### src/rtl/intersection_phase_scheduler_if.sv
// Intersection phase scheduler signal bundle.
//   jam_sensor_0..3 : per-road congestion flags (environment -> scheduler)
//   allow_0..3      : per-road green grants      (scheduler -> environment)
//   clear           : all-red clearance active
//   current_road    : last granted road (the granted road while green)
//   jam_mode        : current/last grant was jam-selected
// master = scheduler side, slave = road/controller side.
interface intersection_phase_scheduler_if;
    logic       jam_sensor_0;
    logic       jam_sensor_1;
    logic       jam_sensor_2;
    logic       jam_sensor_3;
    logic       allow_0;
    logic       allow_1;
    logic       allow_2;
    logic       allow_3;
    logic       clear;
    logic [1:0] current_road;
    logic       jam_mode;

    modport master (
        input  jam_sensor_0, jam_sensor_1, jam_sensor_2, jam_sensor_3,
        output allow_0, allow_1, allow_2, allow_3,
        output clear, current_road, jam_mode
    );

    modport slave (
        output jam_sensor_0, jam_sensor_1, jam_sensor_2, jam_sensor_3,
        input  allow_0, allow_1, allow_2, allow_3,
        input  clear, current_road, jam_mode
    );
endinterface

### src/rtl/intersection_phase_scheduler.sv
// Four-road intersection phase scheduler.
// Alternates an all-red CLEAR phase with a single-road GREEN phase. The road
// for the next green is chosen in the last CLEAR cycle: jammed roads are
// preferred (searched round-robin from current_road+1) until MAX_JAM_STREAK
// consecutive jam grants have been made, after which a normal round-robin
// grant is forced.
// Ports:
//   clk  : clock, rising edge
//   rst  : synchronous active-high reset
//   bus  : intersection_phase_scheduler_if.master (sensors in, grants out)
module intersection_phase_scheduler #(
    parameter int GREEN_CYCLES     = 8,
    parameter int JAM_GREEN_CYCLES = 16,
    parameter int CLEAR_CYCLES     = 2,
    parameter int MAX_JAM_STREAK   = 2
) (
    input  logic                            clk,
    input  logic                            rst,
    intersection_phase_scheduler_if.master  bus
);
    localparam int NUM_ROADS = 4;

    // Terminal timer values; legal durations are 1..256 so each fits 8 bits.
    localparam logic [7:0] CLR_LAST = 8'(CLEAR_CYCLES - 1);
    localparam logic [7:0] GRN_LAST = 8'(GREEN_CYCLES - 1);
    localparam logic [7:0] JAM_LAST = 8'(JAM_GREEN_CYCLES - 1);
    localparam logic [3:0] STREAK_MAX = 4'(MAX_JAM_STREAK);

    typedef enum logic {
        ST_CLEAR = 1'b0,
        ST_GREEN = 1'b1
    } state_t;

    state_t                 state, state_nxt;
    logic [7:0]             timer, timer_nxt;
    logic [3:0]             streak, streak_nxt;
    logic [1:0]             cur_road, road_nxt;
    logic                   jam_q, jam_nxt;
    logic                   clear_q;
    logic [NUM_ROADS-1:0]   allow_q;

    logic [NUM_ROADS-1:0]   jam_vec;
    logic [1:0]             jam_pick;
    logic [1:0]             cand;
    logic [7:0]             grn_last;

    assign jam_vec = {bus.jam_sensor_3, bus.jam_sensor_2,
                      bus.jam_sensor_1, bus.jam_sensor_0};

    // First jammed road in order cur+1, cur+2, cur+3, cur. Walking the
    // offsets from far to near lets the nearest hit overwrite the others.
    // The 2-bit add wraps, so offset 4 lands on cur_road itself.
    always_comb begin
        cand     = '0;
        jam_pick = cur_road;
        for (int k = NUM_ROADS; k >= 1; k--) begin
            cand = cur_road + 2'(k);
            if (jam_vec[cand]) jam_pick = cand;
        end
    end

    assign grn_last = jam_q ? JAM_LAST : GRN_LAST;

    always_comb begin
        state_nxt  = state;
        timer_nxt  = timer + 8'd1;
        streak_nxt = streak;
        road_nxt   = cur_road;
        jam_nxt    = jam_q;
        unique case (state)
            ST_CLEAR: begin
                if (timer == CLR_LAST) begin
                    state_nxt = ST_GREEN;
                    timer_nxt = '0;
                    // Sensors only matter here, in the last clearance cycle.
                    if ((|jam_vec) && (streak < STREAK_MAX)) begin
                        road_nxt   = jam_pick;
                        jam_nxt    = 1'b1;
                        streak_nxt = streak + 4'd1;
                    end else begin
                        road_nxt   = cur_road + 2'd1;
                        jam_nxt    = 1'b0;
                        streak_nxt = '0;
                    end
                end
            end
            ST_GREEN: begin
                // Duration is fixed by jam_q latched at grant time, so
                // sensor activity during green cannot alter it.
                if (timer == grn_last) begin
                    state_nxt = ST_CLEAR;
                    timer_nxt = '0;
                end
            end
            default: begin
                state_nxt = ST_CLEAR;
                timer_nxt = '0;
            end
        endcase
    end

    always_ff @(posedge clk) begin
        if (rst) begin
            state    <= ST_CLEAR;
            timer    <= '0;
            streak   <= '0;
            cur_road <= 2'd3;
            jam_q    <= 1'b0;
        end else begin
            state    <= state_nxt;
            timer    <= timer_nxt;
            streak   <= streak_nxt;
            cur_road <= road_nxt;
            jam_q    <= jam_nxt;
        end
    end

    // Grant outputs are loaded from the next-state decode so they change on
    // the same edge as the phase transition.
    always_ff @(posedge clk) begin
        if (rst) begin
            clear_q <= 1'b1;
            allow_q <= '0;
        end else begin
            clear_q <= (state_nxt == ST_CLEAR);
            for (int i = 0; i < NUM_ROADS; i++) begin
                allow_q[i] <= (state_nxt == ST_GREEN) && (road_nxt == 2'(i));
            end
        end
    end

    assign bus.allow_0      = allow_q[0];
    assign bus.allow_1      = allow_q[1];
    assign bus.allow_2      = allow_q[2];
    assign bus.allow_3      = allow_q[3];
    assign bus.clear        = clear_q;
    assign bus.current_road = cur_road;
    assign bus.jam_mode     = jam_q;
endmodule

### src/flat_wrapper.sv
// flat-port wrapper written by rule: the top's interface ports become plain ports
module intersection_phase_scheduler_flat 
#(
    parameter int GREEN_CYCLES     = 8,
    parameter int JAM_GREEN_CYCLES = 16,
    parameter int CLEAR_CYCLES     = 2,
    parameter int MAX_JAM_STREAK   = 2
)
  (clk, rst, bus_jam_sensor_0, bus_jam_sensor_1, bus_jam_sensor_2, bus_jam_sensor_3, bus_allow_0, bus_allow_1, bus_allow_2, bus_allow_3, bus_clear, bus_current_road, bus_jam_mode);
  intersection_phase_scheduler_if bus_i ();
  input  logic clk;
  input  logic rst;
  input wire logic [$bits(bus_i.jam_sensor_0)-1:0] bus_jam_sensor_0;
  input wire logic [$bits(bus_i.jam_sensor_1)-1:0] bus_jam_sensor_1;
  input wire logic [$bits(bus_i.jam_sensor_2)-1:0] bus_jam_sensor_2;
  input wire logic [$bits(bus_i.jam_sensor_3)-1:0] bus_jam_sensor_3;
  output wire logic [$bits(bus_i.allow_0)-1:0] bus_allow_0;
  output wire logic [$bits(bus_i.allow_1)-1:0] bus_allow_1;
  output wire logic [$bits(bus_i.allow_2)-1:0] bus_allow_2;
  output wire logic [$bits(bus_i.allow_3)-1:0] bus_allow_3;
  output wire logic [$bits(bus_i.clear)-1:0] bus_clear;
  output wire logic [$bits(bus_i.current_road)-1:0] bus_current_road;
  output wire logic [$bits(bus_i.jam_mode)-1:0] bus_jam_mode;
  assign bus_i.jam_sensor_0 = bus_jam_sensor_0;
  assign bus_i.jam_sensor_1 = bus_jam_sensor_1;
  assign bus_i.jam_sensor_2 = bus_jam_sensor_2;
  assign bus_i.jam_sensor_3 = bus_jam_sensor_3;
  assign bus_allow_0 = bus_i.allow_0;
  assign bus_allow_1 = bus_i.allow_1;
  assign bus_allow_2 = bus_i.allow_2;
  assign bus_allow_3 = bus_i.allow_3;
  assign bus_clear = bus_i.clear;
  assign bus_current_road = bus_i.current_road;
  assign bus_jam_mode = bus_i.jam_mode;
  intersection_phase_scheduler #(.GREEN_CYCLES(GREEN_CYCLES), .JAM_GREEN_CYCLES(JAM_GREEN_CYCLES), .CLEAR_CYCLES(CLEAR_CYCLES), .MAX_JAM_STREAK(MAX_JAM_STREAK)) u_core (.clk(clk), .rst(rst), .bus(bus_i));
endmodule
### config.mk
export PLATFORM = ihp-sg13g2
export DESIGN_NAME = intersection_phase_scheduler_flat
export DESIGN_NICKNAME = d
export VERILOG_FILES = /design/src/rtl/intersection_phase_scheduler_if.sv /design/src/rtl/intersection_phase_scheduler.sv /design/src/flat_wrapper.sv
export SDC_FILE = /design/constraint.sdc
export NUM_CORES = 1
export LEC_CHECK = 0
export BUFFER_PORTS_ARGS = -buffer_cell sg13g2_buf_1
export CORE_AREA = 22 22 85 88
export CTS_CLUSTER_DIAMETER = 40
export DETAILED_ROUTE_END_ITERATION = 10
export DIE_AREA = 0 0 107 110
export PLACE_DENSITY = 0.77
export SETUP_SLACK_MARGIN = 0.02
export SYNTH_ARGS = -nofsm -noshare
export SYNTH_HDL_FRONTEND = slang
export SYNTH_SLANG_ARGS = --single-unit
### constraint.sdc
create_clock -name clk -period 2.2 [get_ports clk]
set_input_delay 0.44 -clock clk [delete_from_list [all_inputs] [get_ports clk]]
set_output_delay 0.44 -clock clk [all_outputs]
set_load 0.005 [all_outputs]
==> results of run 1 <==
==> critical path: cells and delay by family, from the launching register on <==
kind	cells	cell delay, ns
and+or+nand+nor	3	0.36
DFF	1	0.20
buffers and inverters	1	0.14
AOI/OAI and AO/OA	2	0.42
==> layout make-up <==
| class | count | area (um2) | share of cell area [%] |
|---|---|---|---|
| flip-flops and latches | 19 | 930.8 | 44.73 |
| clock inverters | 1 | 5.443 | 0.2616 |
| clock buffers | 5 | 45.36 | 2.180 |
| multi-input cells | 81 | 814.7 | 39.15 |
| repair buffers | 15 | 108.9 | 5.231 |
| tie cells | 19 | 137.9 | 6.626 |
| inverters | 7 | 38.10 | 1.831 |
==> where the power goes <==
| group | internal [W] | total (W) | switching, W |
|---|---|---|---|
| Combinational | 0.0000358 | 0.0000818 | 0.0000460 |
| Sequential | 0.000489 | 0.000500 | 0.0000114 |
| Clock | 0.0000464 | 0.000115 | 0.0000687 |
==> worst paths after layout <==
path | endpoint | slack [ns]
min | u_core.streak[1] | 0.32
max | u_core.allow_q[3] | 0.94
max reg2reg | u_core.allow_q[3] | 0.94
min reg2reg | u_core.streak[1] | 0.32
==> cells by family (layout without fill, tap and decap cells) <==
group	Yosys count	after routing	synth area share, %
compound gates	16	16	8.817
xor+xnor	9	9	7.136
buf+inv	10	28	4.262
flops	19	19	50.84
mux	1	1	0.9911
other cells	1	19	0.3964
simple gates	55	55	27.55
==> per-stage QoR <==
| step | hold slack [ns] | cell area [um2] |
|---|---|---|
| 3_3_place_gp | 0.3006 | 2030 |
| 3_5_place_dp | 0.3044 | 2030 |
| 6_report | 0.3163 | 2081 |
| 2_1_floorplan | 0.2901 | 1961 |
| 4_1_cts | 0.3185 | 2081 |
| 5_1_grt | 0.3361 | 2081 |
==> routing by layer <==
| layer | up-vias | part of all wire, % | GRT usage, % |
|---|---|---|---|
| Metal1 | 445 | - | - |
| Metal2 | 347 | 56 | 9.763 |
| Metal3 | 24 | 39 | 5.223 |
| Metal4 | 0 | 5.0 | 0.2451 |
| Metal5 | - | 0 | 0 |
==> registers in the layout, summed over array words and instances (netlist names) <==
signal	flops
u_core.timer	8
u_core.allow_q	4
u_core.bus.current_road	2
u_core.streak	2
u_core.bus.clear	1
u_core.bus.jam_mode	1
u_core.state	1
==> cell usage in the layout (no fill, tap or decap), types with 6 or more instances in the layout <==
cell type / Yosys / layout
sg13g2_nand3_1: 6 / 6
sg13g2_nand2_1: 10 / 10
sg13g2_a21oi_1: 6 / 6
sg13g2_inv_1: 7 / 8
sg13g2_buf_1: 1 / 15
sg13g2_tiehi: 1 / 19
sg13g2_nor2_1: 13 / 13
sg13g2_dfrbpq_1: 19 / 19
==> run summary, run 1 <==
* **Worst Setup Path Type** flop to flop
* **top achievable clock speed** 795.6 MHz
* **Total Neg Setup Slack** 0 ns
* **number of distinct standard cells referenced by the synthesized netlist** 28
* **final global-route overflow total** 0
* **largest net degree at the start of global routing** 9
* **Req. time, crit path** 2.25 ns
* **die span in x** 107 um
* **Post-CTS Repair Setup Buffers** 0
* **count leader, synth** sg13g2_dfrbpq_1
* **worst slack at placement** 0.7669 ns
* **insertion delay of the later-clocked pin in the worst-skew pair** 0.19 ns
* **critical path cell sequence** buf_1, nand2b_1, and3_1, a221oi_1, a22oi_1, nor3_1
* **worst hold path class** flop to flop
* **number of fill cells in the layout** 227
* **Die ar.** 0.01177 mm2
* **CTS Root Buffer Type** sg13g2_buf_2
* **hold path depth** 2
* **flop and latch count out of synthesis** 19
* **overall power** 0.0006970 W
* **Longest Clk Path Bufs** 2
* **delay contributed by the slowest stage of the critical path** 0.26 ns
* **total setup violations reported at the end of the flow** 0
* **detailed-route DRC error count** 0
* **number of input and output port buffers inserted** 13
* **reg-to-reg critical path startpoint** u_core.bus.current_road[1]
* **die outline height** 110 um
* **Final Wtd Congestion** 0.4570
* **standard cell core area** 0.004041 mm2
* **Util after Layout** 51.50%
* **via density per instance** 5.551
* **drt first-iter violations** 48
* **setup slack of the critical path after layout** 0.9431 ns
* **final wirelength** 2811 um
* **share of cells above drive strength 1** 4.082%
* **Max Fanout on Critical Path** 8
* **launch point of the worst path** u_core.bus.current_road[1]
* **most frequent cells after synthesis** sg13g2_dfrbpq_1, sg13g2_nor2_1, sg13g2_nand2_1, sg13g2_inv_1
* **top cell type's share of synthesized area** 50.84%
* **detailed-router iteration count before antenna repair** 4
* **all-layer global routing usage** 3.675%
* **number of standard cells in the final layout excluding fillers** 147
* **launch instance of the worst min-delay path** u_core.streak[0]
* **placed cell count** 141
* **post-detailed-route count of antenna-violating nets** 0
* **clock transition at the registers of the reported paths** 0.06 ns
* **count of final max-slew check failures** 0
* **hold buffers post-CTS** 0
* **post-cts repair resize count** 0
* **length of routed wiring on Metal2** 1577 um
* **length of routed Metal4 wiring** 141 um
* **number of hold-slack violations in the final timing report** 0
* **post-detail-place hpwl** 2267 um
* **floorplan row count** 17
* **area leader, netlist** sg13g2_dfrbpq_1
* **number of warnings issued by yosys** 1
* **critical path capture point type** flop
* **final layout net count** 154
* **proportion of synthesized chip area in sequential cells** 50.84%
* **kind of launch point of the worst setup path** flop
* **area added between synthesis and finish** 13.68%
* **Cell Area, Synth** 0.001831 mm2
* **Metal3 routed wirelength** 1092 um
* **Slew Limit Headroom** 89.48%
* **Ant. Diodes** 0
* **via count** 816
* **RSZ-0062 raised after global routing** no
* **Mapped Avg Cell Area** 16.49 um2
* **Worst IR Drop VDD** 1.450 mV
* **Worst Reg-to-Reg Cells** 6
* **largest cells by area after synthesis** sg13g2_dfrbpq_1, sg13g2_nor2_1, sg13g2_nand2_1
* **Clock Skews** 0.007248 ns
* **Num Clock Sinks** 19
* **number of I/O pins** 14
* **n_taps** 0
* **synthesized netlist cell count** 111
* **H-Tree Level Count** 2
* **worst-path cell with the longest stage delay** sg13g2_a221oi_1
* **Leakage** 130.3 nW
* **clock period minus worst slack** 1.257 ns
* **power density over cell area** 334.9 mW/mm2
* **outcome** complete, no violations
* **max cap viols** 0
* **pins over their fanout limit** 0
* **transition time at the pin with the least slew margin** 0.2638 ns
* **starting utilization of the core area** 45.31%
* **Tcrit/Tclk final** 57.13%
* **wire length of the first global-routing pass** 4694 um
* **CTS buffer count** 5
* **primary flip-flop cell chosen by synthesis mapping** sg13g2_dfrbpq_1
* **via count of the first global-routing pass** 824
* **clock tree from TritonCTS** done
* **arrival time of the worst setup path** 1.31 ns
* **initial antenna violation count** 0
* **Avg WL per Cell** 19.12 um
(Power assumes the default switching activity.)
==> run 2, diff against run 1 <==
- clock period: 2.2 -> 1.25 ns (I/O delays scaled with it)
==> run summary, run 2 (synthesis results as in run 1) <==
* **outcome** complete, no violations
* **Avg WL per Cell** 18.62 um, -2.6%
* **Cell Area, Placed** 0.002052 mm2, +1.1%
* **Worst IR Drop VDD** 3.192 mV, +120%
* **Tcrit/Tclk final** 90.46%, +33 points
* **transition time at the pin with the least slew margin** 0.2387 ns, -0.02510 ns
* **Max Fanout on Critical Path** 7, -1
* **worst hold path class** input port to flop
* **insertion delay of the later-clocked pin in the worst-skew pair** 0.20 ns, about the same
* **Req. time, crit path** 1.32 ns, -0.93 ns
* **Die ar.** 0.01177 mm2, unchanged
* **Clock Skews** 0.008206 ns, +0.0009585 ns
* **post-detail-place hpwl** 2246 um, -0.95%
* **Slew Limit Headroom** 90.48%, +1.0 points
* **overall power** 0.001250 W, +79%
* **via count of the first global-routing pass** 787, -4.5%
* **clock period minus worst slack** 1.131 ns, -0.1261 ns
* **RSZ-0062 raised after global routing** no
* **critical path cell sequence** nor4_2, and4_2, nand2_1, a21o_1, a22oi_1
* **biggest regs** u_core.timer (8), u_core.allow_q (4)
* **setup slack of the critical path after layout** 0.1192 ns, -0.8239 ns
* **Biggest register** u_core.timer
* **delay contributed by the slowest stage of the critical path** 0.28 ns, +0.02 ns
* **Leakage** 125.6 nW, -3.6%
* **area added between synthesis and finish** 16.65%
* **max cap viols** 0, unchanged
* **number of input and output port buffers inserted** 13, unchanged
* **clock tree from TritonCTS** done
* **worst slack at placement** -0.01773 ns, -0.7846 ns
* **final global-route overflow total** 0, unchanged
* **CTS Root Buffer Type** sg13g2_buf_2
* **H-Tree Level Count** 2, unchanged
* **share of cells above drive strength 1** 5.195%, +1.1 points
* **number of standard cells in the final layout excluding fillers** 154, +4.8%
* **post-detailed-route count of antenna-violating nets** 0, unchanged
* **worst-path cell with the longest stage delay** sg13g2_and4_2
* **via count** 823, +0.86%
* **number of buffer and inverter instances along the worst setup path** 0, -1
* **number of I/O pins** 14, unchanged
* **final wirelength** 2867 um, +2.0%
* **critical path capture point type** flop
* **largest net degree at the start of global routing** 9, unchanged
* **via density per instance** 5.344, -3.7%
* **kind of launch point of the worst setup path** flop
* **final layout net count** 161, +4.5%
* **family with the most delay on the worst path** simple AND/OR/NAND/NOR gates
* **die outline height** 110 um, unchanged
* **number of hold-slack violations in the final timing report** 0, unchanged
* **standard cell core area** 0.004041 mm2, unchanged
* **Final Hold Slack** 0.3023 ns, -0.01399 ns
* **power density over cell area** 585.5 mW/mm2, +75%
* **arrival time of the worst setup path** 1.20 ns, -0.11 ns
* **leading cell type in the layout, fill and taps excluded** sg13g2_buf_1
* **final design instance area without fill** 0.002136 mm2, +2.6%
* **floorplan row count** 17, unchanged
* **initial antenna violation count** 0, unchanged
* **drt first-iter violations** 72, +50%
* **wire length of the first global-routing pass** 4536 um, -3.4%
* **CTS buffer count** 5, unchanged
* **all-layer global routing usage** 3.639%, -0.036 points
* **n_taps** 0, unchanged
* **count of final max-slew check failures** 0, unchanged
* **Longest Clk Path Bufs** 2, unchanged
* **Final Wtd Congestion** 0.4578, +0.18%
* **detailed-route DRC error count** 0, unchanged
* **commonest non-fill, non-tap cells in the layout** sg13g2_buf_1, sg13g2_dfrbpq_1, sg13g2_tiehi
* **Worst Setup Path Type** flop to flop
* **placed cell count** 144, +2.1%
* **top achievable clock speed** 884.4 MHz, +11%
* **starting utilization of the core area** 45.31%, unchanged
* **detailed-router iteration count before antenna repair** 4, unchanged
* **clock transition at the registers of the reported paths** 0.05 ns, about the same
* **die span in x** 107 um, unchanged
* **number of flip-flops in the largest register** 8, unchanged
* **pins over their fanout limit** 0, unchanged
* **Num Clock Sinks** 19, unchanged
* **Ant. Diodes** 0, unchanged
* **total setup violations reported at the end of the flow** 0, unchanged
-- run 2: what timing repair did --
action,CTS,global route
setup buffers,0,4
resized for setup,0,1
endpoints found under the setup margin,0,5
hold buffers,0,0
-- run 2: worst paths after layout --
path	start	cells after the start	slack, ns	endpoint
setup / recovery	u_core.timer[4]	5	0.12	u_core.allow_q[0]
hold / removal	rst	2	0.30	u_core.timer[7]
setup reg to reg	u_core.timer[4]	5	0.12	u_core.allow_q[0]
hold reg to reg	u_core.streak[0]	2	0.32	u_core.streak[1]
-- run 2: layout make-up --
type | instances | area, um2
multi-input cells | 81 | 816.5
tie cells | 19 | 137.9
clock inverters | 1 | 5.443
fillers | 236 | 1905
flip-flops and latches | 19 | 930.8
clock buffers | 5 | 45.36
repair buffers | 22 | 161.5
inverters | 7 | 38.10
-- run 2: power breakdown --
group	switching, W	internal, W
Sequential	0.0000217	0.000859
Combinational	0.0000844	0.0000736
Clock	0.000129	0.0000819
Total	0.000235	0.00101
-- run 2: routing by layer --
layer   GRT usage, %  up-vias  routed length (um)
Metal4             0        0                  99
Metal2         9.314      342                1589
Metal5             0        -                   0
Metal3         5.637       24                1178
Metal1             -      457                   -
-- run 2: through the flow --
stage | utilization, % | setup TNS [ns]
6_report | 52.85 | 0
5_1_grt | 52.85 | 0
4_1_cts | 52.04 | 0
3_5_place_dp | 50.79 | -0.01773
3_3_place_gp | 50.79 | 0
2_1_floorplan | - | 0
==> run 3, diff against run 2 <==
==> constraint.sdc (replaced) <==
create_clock -name clk -period 1.25 [get_ports clk]
set_input_delay 0.25 -clock clk [delete_from_list [all_inputs] [get_ports clk]]
set_output_delay 0.25 -clock clk [all_outputs]
set_load 0.05 [all_outputs]
==> run summary, run 3 (synthesis results as in run 1) <==
* **outcome** complete, no violations
* **starting utilization of the core area** 45.31%, unchanged
* **total setup violations reported at the end of the flow** 0, unchanged
* **Num Clock Sinks** 19, unchanged
* **final global-route overflow total** 0, unchanged
* **final design instance area without fill** 0.002121 mm2, -0.68%
* **Req. time, crit path** 1.30 ns, -0.02 ns
* **Die ar.** 0.01177 mm2, unchanged
* **H-Tree Level Count** 2, unchanged
* **post-detail-place hpwl** 2247 um, about the same
* **number of input and output port buffers inserted** 13, unchanged
* **max cap viols** 0, unchanged
* **number of standard cells in the final layout excluding fillers** 152, -1.3%
* **Slew Limit Headroom** 88.71%, -1.8 points
* **die outline height** 110 um, unchanged
* **Leakage** 127.4 nW, +1.4%
* **worst hold path class** input port to flop
* **final layout net count** 159, -1.2%
* **delay contributed by the slowest stage of the critical path** 0.26 ns, -0.02 ns
* **Final Hold Slack** 0.2937 ns, -0.008619 ns
* **number of flip-flops in the largest register** 8, unchanged
* **insertion delay of the later-clocked pin in the worst-skew pair** 0.19 ns, about the same
* **final wirelength** 2830 um, -1.3%
* **clock tree from TritonCTS** done
* **post-detailed-route count of antenna-violating nets** 0, unchanged
* **hold buffers post-CTS** 0, unchanged
* **area added between synthesis and finish** 15.86%
* **family with the most delay on the worst path** compound AO/OA/AOI/OAI gates
* **number of I/O pins** 14, unchanged
* **largest net degree at the start of global routing** 9, unchanged
* **clock transition at the registers of the reported paths** 0.06 ns, about the same
* **worst slack at placement** 0.01076 ns, +0.02848 ns
* **commonest non-fill, non-tap cells in the layout** sg13g2_buf_1, sg13g2_dfrbpq_1, sg13g2_tiehi
* **critical path capture point type** flop
* **CTS buffer count** 5, unchanged
* **pins over their fanout limit** 0, unchanged
* **initial antenna violation count** 0, unchanged
* **CTS Root Buffer Type** sg13g2_buf_2
* **Final Wtd Congestion** 0.4578, unchanged
* **Cell Area, Placed** 0.002052 mm2, unchanged
* **Total Neg Setup Slack** 0 ns, unchanged
* **kind of launch point of the worst setup path** flop
* **all-layer global routing usage** 3.657%, +0.018 points
* **via density per instance** 5.480, +2.5%
* **setup slack, reg-to-reg** 0.08 ns, -0.04 ns
* **Tcrit/Tclk final** 93.99%, +3.5 points
* **standard cell core area** 0.004041 mm2, unchanged
* **Longest Clk Path Bufs** 2, unchanged
* **Worst IR Drop VDD** 3.290 mV, +3.1%
* **arrival time of the worst setup path** 1.23 ns, +0.03 ns
* **top achievable clock speed** 851.1 MHz, -3.8%
* **Ant. Diodes** 0, unchanged
* **transition time at the pin with the least slew margin** 0.2830 ns, +0.04431 ns
* **Worst Setup Path Type** flop to flop
* **Max Fanout on Critical Path** 7, unchanged
* **setup slack of the critical path after layout** 0.07508 ns, -0.04415 ns
* **RSZ-0062 raised after global routing** yes
* **detailed-route DRC error count** 0, unchanged
* **detailed-router iteration count before antenna repair** 4, unchanged
* **share of cells above drive strength 1** 5.263%, +0.068 points
* **worst-path cell with the longest stage delay** sg13g2_a221oi_1
* **Clock Skews** 0.006165 ns, -0.002042 ns
* **placed cell count** 144, unchanged
* **Biggest register** u_core.timer
* **n_taps** 0, unchanged
* **via count** 833, +1.2%
* **floorplan row count** 17, unchanged
* **wire length of the first global-routing pass** 4557 um, +0.46%
* **drt first-iter violations** 87, +21%
* **die span in x** 107 um, unchanged
* **critical path cell sequence** nand2b_1, and3_1, a221oi_1, a22oi_1, nor3_1
* **Avg WL per Cell** 18.62 um, about the same
* **clock period minus worst slack** 1.175 ns, +0.04415 ns
* **number of buffer and inverter instances along the worst setup path** 0, unchanged
* **number of hold-slack violations in the final timing report** 0, unchanged
* **biggest regs** u_core.timer (8), u_core.allow_q (4)
* **power density over cell area** 601.5 mW/mm2, +2.7%
* **count of final max-slew check failures** 0, unchanged
* **via count of the first global-routing pass** 798, +1.4%
[run 3: changes by cell type in the layout (fill, tap and decap cells not counted)]
cell          change
sg13g2_buf_1      -2
[run 3: what timing repair did]
action | CTS | global route
setup buffers | 0 | 2
gates resized for setup | 0 | 1
setup endpoints to repair | 0 | 5
[run 3: worst paths after layout]
kind,depth (start not counted),from,end
worst max-delay path,5,u_core.bus.current_road[1],u_core.allow_q[3]
worst min-delay path,2,rst,u_core.timer[5]
worst max register to register,5,u_core.bus.current_road[1],u_core.allow_q[3]
worst min register to register,2,u_core.streak[0],u_core.streak[1]
[run 3: final cells by class]
class,instances,area (um2)
clock buffer,5,45.36
fill,232,1920
timing repair buffer,20,147.0
tie,19,137.9
sequential,19,930.8
inverter,7,38.10
multi-input combinational,81,816.5
clock inverter,1,5.443
[run 3: report_power, final]
group / switching (W) / internal, W
clock network: 0.000123 / 0.0000817
logic: 0.000120 / 0.0000691
registers: 0.0000216 / 0.000860
total: 0.000265 / 0.00101
[run 3: routing by layer]
metal,routed length (um),vias up,global-route usage (%)
Metal5,0,-,0
Metal4,163,0,0.2451
Metal3,1207,27,5.669
Metal2,1459,354,9.109
Metal1,-,452,-
[run 3: per-stage QoR]
stage	power (W)	utilization [%]
after floorplan	0.001039	-
after global placement	0.001072	50.79
after detailed placement	0.001077	50.79
after CTS	0.001277	52.04
after global routing	0.001330	52.49
final	0.001276	52.49
